### config.mk
export PLATFORM = ihp-sg13g2
export DESIGN_NAME = nn_load_sequencer
export DESIGN_NICKNAME = d
export VERILOG_FILES = /design/src/rtl/nn_pkg.sv /design/src/rtl/nn_result_buf.sv /design/src/rtl/nn_load_sequencer.sv
export SDC_FILE = /design/constraint.sdc
export NUM_CORES = 1
export LEC_CHECK = 0
export BUFFER_PORTS_ARGS = -buffer_cell sg13g2_buf_2
export CAP_MARGIN = 30
export CORE_UTILIZATION = 25
export CTS_BUF_LIST = sg13g2_buf_8
export CTS_CLUSTER_SIZE = 7
export DETAILED_ROUTE_END_ITERATION = 16
export GPL_ROUTABILITY_DRIVEN = 0
export MAX_ROUTING_LAYER = Metal4
export PLACE_DENSITY_LB_ADDON = 0.2
export SKIP_LAST_GASP = 1
export SLEW_MARGIN = 10
export SYNTH_ARGS = -nofsm -noshare
export SYNTH_HDL_FRONTEND = slang
export SYNTH_SLANG_ARGS = --single-unit
### constraint.sdc
create_clock -name clk -period 2.09 [get_ports clk]
set_clock_uncertainty 0.15 [all_clocks]
set_input_delay 0.5225 -clock clk [delete_from_list [all_inputs] [get_ports clk]]
set_output_delay 0.5225 -clock clk [all_outputs]
set_load 0.05 [all_outputs]
### src/rtl/nn_pkg.sv
// Shared definitions for the perceptron load sequencer: stream widths, layer shape,
// parameter sub-index layout within a neuron, and the sequencer state encoding.
package nn_pkg;

    localparam int DATA_W    = 8;
    localparam int N_NEURONS = 4;
    localparam int N_INPUTS  = 4;
    localparam int CNT_W     = 5;
    localparam int IDX_W     = 2;

    // Byte order of one neuron's parameter block; index = neuron*PRM_PER_NRN + k.
    typedef enum logic [2:0] {
        K_W0 = 3'd0,
        K_W1 = 3'd1,
        K_W2 = 3'd2,
        K_W3 = 3'd3,
        K_B  = 3'd4,
        K_TH = 3'd5
    } prm_k_e;

    localparam int PRM_PER_NRN = int'(K_TH) + 1;
    localparam int N_PRM       = N_NEURONS * PRM_PER_NRN;

    typedef enum logic [2:0] {
        ST_IDLE     = 3'd0,
        ST_LOAD_PRM = 3'd1,
        ST_LOAD_INP = 3'd2,
        ST_EVAL     = 3'd3,
        ST_EMIT     = 3'd4
    } state_e;

endpackage

### src/rtl/nn_result_buf.sv
// Snapshot of the four neuron outputs plus the read index used while results
// are emitted; later changes on nrn_in are invisible until the next snap.
module nn_result_buf
    import nn_pkg::*;
(
    input  logic                        clk,
    input  logic                        rst_n,
    input  logic                        snap,
    input  logic                        clr,
    input  logic                        adv,
    input  logic [N_NEURONS*DATA_W-1:0] nrn_in,
    output logic [DATA_W-1:0]           rd_data,
    output logic [IDX_W-1:0]            rd_idx
);

    localparam logic [IDX_W-1:0] IDX_LAST = IDX_W'(N_NEURONS - 1);

    logic [DATA_W-1:0] res_buf_q [N_NEURONS];
    logic [DATA_W-1:0] res_buf_d [N_NEURONS];
    logic [IDX_W-1:0]  idx_q;
    logic [IDX_W-1:0]  idx_d;

    always_comb begin
        res_buf_d = res_buf_q;
        idx_d     = idx_q;
        if (snap) begin
            for (int i = 0; i < N_NEURONS; i++) begin
                res_buf_d[i] = nrn_in[i*DATA_W +: DATA_W];
            end
        end
        if (clr) begin
            idx_d = '0;
        end else if (adv) begin
            idx_d = (idx_q == IDX_LAST) ? '0 : idx_q + 1'b1;
        end
    end

    always_ff @(posedge clk or negedge rst_n) begin
        if (!rst_n) begin
            for (int i = 0; i < N_NEURONS; i++) begin
                res_buf_q[i] <= '0;
            end
            idx_q <= '0;
        end else begin
            res_buf_q <= res_buf_d;
            idx_q     <= idx_d;
        end
    end

    assign rd_data = res_buf_q[idx_q];
    assign rd_idx  = idx_q;

endmodule

### src/rtl/nn_load_sequencer.sv
// Steers one valid/ready byte stream into the parameter bank and the input
// registers, waits for the layer to settle, then emits the four neuron results.
module nn_load_sequencer
    import nn_pkg::*;
#(
    parameter int EVAL_CYCLES = 2
) (
    input  logic        clk,
    input  logic        rst_n,
    input  logic        load_req,
    input  logic [7:0]  in_data,
    input  logic        in_valid,
    output logic        in_ready,
    output logic        prm_we,
    output logic [4:0]  prm_addr,
    output logic [7:0]  prm_wdata,
    output logic        inp_we,
    output logic [1:0]  inp_addr,
    output logic [7:0]  inp_wdata,
    input  logic [31:0] nrn_out,
    output logic [7:0]  res_data,
    output logic [1:0]  res_idx,
    output logic        res_valid,
    input  logic        res_ready,
    output logic        params_loaded,
    output logic [2:0]  state_o
);

    localparam int EV_W = 2;
    localparam logic [CNT_W-1:0] PRM_LAST = CNT_W'(N_PRM - 1);
    localparam logic [CNT_W-1:0] INP_LAST = CNT_W'(N_INPUTS - 1);
    localparam logic [EV_W-1:0]  EV_INIT  = EV_W'(EVAL_CYCLES);
    localparam logic [IDX_W-1:0] IDX_LAST = IDX_W'(N_NEURONS - 1);

    state_e            state_q, state_d;
    logic [CNT_W-1:0]  cnt_q, cnt_d;
    logic [EV_W-1:0]   ev_q, ev_d;
    logic              params_loaded_q, params_loaded_d;
    logic              prm_we_q, prm_we_d;
    logic [4:0]        prm_addr_q, prm_addr_d;
    logic [7:0]        prm_wdata_q, prm_wdata_d;
    logic              inp_we_q, inp_we_d;
    logic [1:0]        inp_addr_q, inp_addr_d;
    logic [7:0]        inp_wdata_q, inp_wdata_d;
    logic              accept;
    logic              res_hs;
    logic              snap;

    assign in_ready  = ((state_q == ST_LOAD_PRM) || (state_q == ST_LOAD_INP)) && !load_req;
    assign accept    = in_valid && in_ready;
    assign res_valid = (state_q == ST_EMIT);
    assign res_hs    = res_valid && res_ready;

    always_comb begin
        state_d         = state_q;
        cnt_d           = cnt_q;
        ev_d            = ev_q;
        params_loaded_d = params_loaded_q;
        prm_we_d        = 1'b0;
        prm_addr_d      = prm_addr_q;
        prm_wdata_d     = prm_wdata_q;
        inp_we_d        = 1'b0;
        inp_addr_d      = inp_addr_q;
        inp_wdata_d     = inp_wdata_q;
        snap            = 1'b0;
        if (load_req) begin
            state_d         = ST_LOAD_PRM;
            cnt_d           = '0;
            ev_d            = '0;
            params_loaded_d = 1'b0;
        end else begin
            case (state_q)
                ST_LOAD_PRM: begin
                    if (accept) begin
                        prm_we_d    = 1'b1;
                        prm_addr_d  = cnt_q;
                        prm_wdata_d = in_data;
                        if (cnt_q == PRM_LAST) begin
                            params_loaded_d = 1'b1;
                            cnt_d           = '0;
                            state_d         = ST_LOAD_INP;
                        end else begin
                            cnt_d = cnt_q + 1'b1;
                        end
                    end
                end
                ST_LOAD_INP: begin
                    if (accept) begin
                        inp_we_d    = 1'b1;
                        inp_addr_d  = cnt_q[1:0];
                        inp_wdata_d = in_data;
                        if (cnt_q == INP_LAST) begin
                            cnt_d   = '0;
                            ev_d    = EV_INIT;
                            state_d = ST_EVAL;
                        end else begin
                            cnt_d = cnt_q + 1'b1;
                        end
                    end
                end
                ST_EVAL: begin
                    // Settle time is counted from the cycle the last input write lands.
                    if (!inp_we_q) begin
                        if (ev_q == EV_W'(1)) begin
                            snap    = 1'b1;
                            ev_d    = '0;
                            state_d = ST_EMIT;
                        end else begin
                            ev_d = ev_q - 1'b1;
                        end
                    end
                end
                ST_EMIT: begin
                    if (res_hs && (res_idx == IDX_LAST)) begin
                        state_d = ST_LOAD_INP;
                    end
                end
                default: state_d = state_q;
            endcase
        end
    end

    always_ff @(posedge clk or negedge rst_n) begin
        if (!rst_n) begin
            state_q         <= ST_IDLE;
            cnt_q           <= '0;
            ev_q            <= '0;
            params_loaded_q <= 1'b0;
            prm_we_q        <= 1'b0;
            prm_addr_q      <= '0;
            prm_wdata_q     <= '0;
            inp_we_q        <= 1'b0;
            inp_addr_q      <= '0;
            inp_wdata_q     <= '0;
        end else begin
            state_q         <= state_d;
            cnt_q           <= cnt_d;
            ev_q            <= ev_d;
            params_loaded_q <= params_loaded_d;
            prm_we_q        <= prm_we_d;
            prm_addr_q      <= prm_addr_d;
            prm_wdata_q     <= prm_wdata_d;
            inp_we_q        <= inp_we_d;
            inp_addr_q      <= inp_addr_d;
            inp_wdata_q     <= inp_wdata_d;
        end
    end

    nn_result_buf u_result_buf (
        .clk     (clk),
        .rst_n   (rst_n),
        .snap    (snap),
        .clr     (load_req),
        .adv     (res_hs),
        .nrn_in  (nrn_out),
        .rd_data (res_data),
        .rd_idx  (res_idx)
    );

    assign prm_we        = prm_we_q;
    assign prm_addr      = prm_addr_q;
    assign prm_wdata     = prm_wdata_q;
    assign inp_we        = inp_we_q;
    assign inp_addr      = inp_addr_q;
    assign inp_wdata     = inp_wdata_q;
    assign params_loaded = params_loaded_q;
    assign state_o       = state_q;

endmodule

==> results of run 1 <==
## synthesized netlist by cell type, types with 4 or more instances
library cell / n / share of area [%]
dfrbpq_1: 70 / 59
mux2_1: 55 / 17
nor2_1: 9 / 1.1
mux4_1: 8 / 5.3
nand2_1: 8 / 1.0
buf_8: 7 / 2.9
o21ai_1: 7 / 1.1
nand2b_1: 6 / 0.94
a21oi_1: 5 / 0.79
inv_1: 5 / 0.47
a221oi_1: 4 / 1.0
and2_1: 4 / 0.63
nand3_1: 4 / 0.63
## power by group
part | internal, W | total, W | switching [W]
combinational | 0.000483 | 0.00120 | 0.000720
sequential | 0.00238 | 0.00252 | 0.000142
clock | 0.000605 | 0.000980 | 0.000374
total | 0.00347 | 0.00471 | 0.00124
## final cells by class
type / instances / area [um^2]
Timing Repair Buffer: 112 / 1000
Clock buffer: 17 / 401
Clock inverter: 10 / 54.4
Sequential cell: 70 / 3430
Inverter: 6 / 34.5
Fill cell: 1463 / 15300
Multi-Input combinational cell: 140 / 2090
## cells in the final DEF (no fill, tap or decap), drive strengths merged, types with 5 or more instances in the layout
cell,n
nor2,10
a21oi,5
inv,16
buf,129
nand2b,6
dfrbpq,70
mux4,8
nand2,9
o21ai,7
mux2,55
## cells by family after synthesis
family | count (synthesis) | share of synthesized area, %
buffers and inverters | 19 | 4.40
and+or+nand+nor | 53 | 8.90
AOI/OAI and AO/OA | 20 | 3.68
DFF | 70 | 59.4
xor gates and xnor gates | 4 | 1.01
muxes | 63 | 22.6
## metal layers
layer   share of wire [%]  up-vias  track usage [%]
Metal1                  -     1139                -
Metal2                 50      953             10.1
Metal3                 50        4             8.41
Metal4              0.044        0                0
Metal5                  0        -                -
## tightest hold or removal path, stage by stage (launching register included)
cell,delay (ns)
dfrbpq_1,0.18
nand2_1,0.04
o21ai_1,0.04
## metrics by stage
stage	cells	hold slack [ns]	power (W)	worst slack (ns)	area (um^2)
after floorplan	229	0.146	0.00340	0.358	5770
after global placement	328	0.129	0.00376	0.338	6550
after detailed placement	328	0.132	0.00376	0.341	6550
after CTS	355	0.141	0.00476	0.173	7010
after global routing	355	0.155	0.00491	0.118	7010
final	355	0.133	0.00471	0.225	7010
## sequential cells by signal (all words and copies together), names as in the netlist, 3 cells and up
signal / flops
u_result_buf.res_buf_q: 32
prm_addr: 5
inp_wdata: 8
cnt_q: 5
state_o: 3
prm_wdata: 8
## path summary, 6_finish.rpt
path | slack (ns) | depth (start not counted) | to
worst max-delay path | 0.22 | 3 | res_data[1]
worst min-delay path | 0.13 | 2 | prm_addr[3]
worst max register to register | 0.52 | 5 | inp_wdata[4]
worst min register to register | 0.13 | 2 | prm_addr[3]
max in group asynchronous | 0.93 | 3 | u_result_buf.res_buf_q[13]
min in group asynchronous | 0.37 | 1 | inp_wdata[0]
==> results.tsv, run 1 <==
metric	value	unit
crit path launch type	flip-flop	
CTS resizes	0	
Starting DRT DRC Count	56	
register area share after synthesis	59.4	%
worst-path cell chain	buf_2 -> mux4_1 -> buf_2	
share of cells above drive strength 1	32.7	%
worst r2r src	state_o[1]	
setup_tns	0	ns
n_diodes	0	
Die ar.	34900	um^2
RSZ-0062 raised after global routing	no	
Critical Path AT	1.19	ns
max-fanout violation count	1	
First-pass DRT Iterations	4	
WL Metal2	5670	um
clock sink count	70	
Reg clk slew, reported paths	0.03	ns
maximum fanout along the worst path	7	
WP buf/inv	2	
hpwl dp	8910	um
fin crit share	89.2	%
WL Metal4	5	um
failing checks	fanout limit	
utilization after layout	31.4	%
status	finished with violations	
worst vdd ir	0.00470	V
antenna violations before repair	0	
critical path's most frequent cell	buf_2	
CTS Buffer Depth	2	
Slew Limit Fails	0	
nets	392	
# DRC	0	
core box area	22300	um^2
first-pass GRT wire length	17500	um
n_taps	0	
Slew headroom	88.7	%
GRT Overall Usage	6.37	%
Fmax	536	MHz
Vias	2096	
vias in the first global route	2490	
Post-Syn Instances	229	
Critical Path Max Stage Delay	0.29	ns
mapped cell area	5770	um^2
grt ovf	0	
slew at the pin closest to its max-slew limit	0.283	ns
CTS tree	done	
Top Family by Delay on Critical Path	buffers and inverters	
area grow syn2layout	21.4	%
initial core utilization	25.9	%
FF+latch count, synth	70	
Worst path slowest cell	dfrbpq_1	
syn_area_per_cell	25.2	um^2
# IOs	86	
Final min period	1.87	ns
Clock Tree Root	buf_8	
Yosys cell types	33	
Die X-Extent	187	um
routed len/inst	32.2	um
H-tree depth	4	
final WL	11400	um
setup violators final	0	
die height	187	um
Port Buffer Count	85	
Routed Antenna Nets	0	
hold crit path type	reg -> reg	
vias per cell	5.90	
Final Hold Fails	0	
Metal3 WL	5760	um
Post-Syn Nets	274	
power density over the cells	672	nW/um^2
Worst Setup SP	u_result_buf.rd_idx[0]	
worst-skew pair later-pin latency	0.22	ns
hold buffers post-CTS	0	
Crit Path Category	reg -> out	
Yosys warning count	1	
predominant post-synthesis flop cell	dfrbpq_1	
Hold Path Origin	prm_addr[3]	
CTS buffer count	17	
Leak	993	nW
required time worst endpoint	1.42	ns
buffer count from post-CTS setup fixing	0	
largest net degree at the start of global routing	17	
std cell rows	39	
CP endpoint kind	output port	
Max Cap Viol	0	
No activity file was read; power rests on OpenSTA's default activity.
==> inputs of run 2 (changes only) <==
- ABC_AREA: default -> 1
==> run 2 against run 1 <==
The run still ends with fanout limit unresolved; sequential cell count did not move; non-clock buffer count rose by 2; combinational power rose by 27%; setup slack got worse by 0.021 ns; routed wire length rose by 8.1%; sequential share of layout area fell by 0.44 points.
==> results.tsv, run 2 <==
metric	value	unit	change
Routed Antenna Nets	0		unchanged
Fmax	530	MHz	-1.1%
Yosys top cell area share	59.5	%	about the same
hold crit path type	reg -> reg		
antenna violations before repair	0		unchanged
Final min period	1.89	ns	+0.0209 ns
Post-Syn Nets	340		+24%
total power draw	0.00497	W	+5.6%
failing checks	fanout limit		
Yosys cell types	26		-21%
grt ovf	0		unchanged
n_taps	0		unchanged
clock sink count	70		unchanged
Starting DRT DRC Count	104		+86%
CTS Buffer Depth	2		unchanged
worst r2r src	state_o[1]		
worst r2r path cells	5		unchanged
CTS tree	done		
required time worst endpoint	1.42	ns	about the same
Placed Cells incl. Taps	400		+22%
Max Cap Viol	0		unchanged
status	finished with violations		
Top reg by flops	u_result_buf.res_buf_q		
core box area	22300	um^2	unchanged
Commonest cells post-synth	70 x dfrbpq_1, 48 x nand2_1, 40 x mux2_1, 35 x o21ai_1, 24 x nor2_1		
CTS buffer count	17		unchanged
Final Hold Fails	0		unchanged
Gate power share	30.7	%	+5.1 points
Worst Setup SP	u_result_buf.rd_idx[1]		
commonest non-fill, non-tap cell in the layout	buf_2		
CTS resizes	0		unchanged
Clock Tree Root	buf_8		
most frequent cells in the layout	89 x buf_2, 70 x dfrbpq_1, 48 x nand2_1		
non-filler instance count after layout	427		+20%
Filler cells	1506		+2.9%
register area share after synthesis	59.5	%	about the same
hold buffers post-CTS	0		unchanged
post-synth top area cell	dfrbpq_1		
fin area	7070	um^2	+0.91%
Post-Syn Instances	295		+29%
crit path launch type	flip-flop		
final WL	12400	um	+8.1%
r2r endpoint	u_result_buf.res_buf_q[10]		
setup violators final	0		unchanged
Switching Power	0.00158	W	+28%
power density over the cells	703	nW/um^2	+4.6%
internal power	0.00339	W	-2.4%
Slew headroom	89.7	%	+1.0 points
largest net degree at the start of global routing	17		unchanged
buffer count from post-CTS setup fixing	0		unchanged
syn_area_per_cell	19.5	um^2	-22%
Synth area leaders	dfrbpq_1 59%, mux2_1 13%, nand2_1 6.0%		
predominant post-synthesis flop cell	dfrbpq_1		
area grow syn2layout	22.6	%	
R2R setup slack	0.56	ns	+0.04 ns
share of cells above drive strength 1	28.8	%	-3.9 points
most common cell in the synthesized netlist	dfrbpq_1		
Flop pwr share	49.6	%	-4.0 points
Die X-Extent	187	um	about the same
nets	464		+18%
Fin Hold WS	0.143	ns	+0.00991 ns
Slew Limit Fails	0		unchanged
# DRC	0		unchanged
vias in the first global route	2726		+9.5%
n_diodes	0		unchanged
First-pass DRT Iterations	4		unchanged
CP Capture Point	res_data[5]		
Post-DP Area	6620	um^2	+0.97%
first-pass GRT wire length	18700	um	+6.8%
Clk network pwr share	19.8	%	-1.0 points
die height	187	um	about the same
# IOs	86		unchanged
Yosys warning count	1		unchanged
worst vdd ir	0.00447	V	-4.8%
routed len/inst	28.9	um	-10%
RSZ-0062 raised after global routing	no		
setup_tns	0	ns	unchanged
worst-skew pair later-pin latency	0.23	ns	about the same
Port Buffer Count	85		unchanged
fin crit share	90.2	%	+1.0 points
std cell rows	39		unchanged
Vias	2436		+16%
Reg clk slew, reported paths	0.03	ns	about the same
maximum fanout along the worst path	6		-1
H-tree depth	4		unchanged
CP endpoint kind	output port		
mapped cell area	5770	um^2	about the same
initial core utilization	25.9	%	about the same
sw frac	31.8	%	+5.6 points
Leak	981	nW	-1.3%
vias per cell	5.70		-3.4%
max-fanout violation count	1		unchanged
hpwl dp	9590	um	+7.6%
Crit Path Category	reg -> out		
Die ar.	34900	um^2	about the same
GRT Overall Usage	6.83	%	+0.46 points
Critical Path AT	1.21	ns	+0.02 ns
FF+latch count, synth	70		unchanged
slew at the pin closest to its max-slew limit	0.258	ns	-0.0258 ns
max reg flops	32		unchanged
run 2: routing by layer:
metal	GRT usage (%)	routed length, um	vias to the layer above
Metal5	-	0	-
Metal1	-	-	1312
Metal3	8.39	5950	9
Metal2	11.7	6360	1115
Metal4	0.0128	45	0
run 2: cells by family after synthesis:
kind of cell    after synthesis  share of synthesized area, %
flops                        70                          59.5
mux                          42                          13.3
simple gates                 99                          13.8
xor+xnor                      1                         0.252
compound gates               52                          8.58
buf+inv                      31                          4.66
run 2: power groups by stage:
stage	combinational, W	sequential (W)	clock [W]
after floorplan	0.000676	0.00283	0
after global placement	0.00154	0.00249	0
after detailed placement	0.00154	0.00249	0
after CTS	0.00155	0.00247	0.00100
after global routing	0.00164	0.00250	0.00107
final	0.00152	0.00246	0.000982
run 2: worst min path at each step:
stage	start	end	slack [ns]	depth (start not counted)
5_1_grt	inp_wdata[4]	inp_wdata[4]	0.15	2
3_3_place_gp	inp_wdata[4]	inp_wdata[4]	0.13	2
2_1_floorplan	ev_q[1]	ev_q[1]	0.14	2
6_report	inp_wdata[4]	inp_wdata[4]	0.14	2
4_1_cts	inp_wdata[4]	inp_wdata[4]	0.14	2
3_5_place_dp	prm_addr[1]	prm_addr[1]	0.13	2
run 2: per-stage QoR:
stage | utilization, % | worst slack, ns
3_3_place_gp | 29.7 | 0.411
5_1_grt | 31.7 | 0.0625
2_1_floorplan | - | 0.326
3_5_place_dp | 29.7 | 0.406
4_1_cts | 31.7 | 0.177
6_report | 31.7 | 0.204
run 2: layout make-up:
class                   instances  area (um^2)  share of cell area, %
clock inverters                10         54.4                  0.770
clock buffers                  17          401                   5.67
multi-input cells             194         2070                   29.3
repair buffers                114          989                   14.0
flip-flops and latches         70         3430                   48.5
inverters                      22          129                   1.82
run 2: critical path: stages, from the launching register on:
cell and delay (ns):
dfrbpq_1 0.20, inv_1 0.11, nor2_1 0.16, buf_1 0.17
a22oi_1 0.10, o21ai_1 0.07, buf_2 0.18
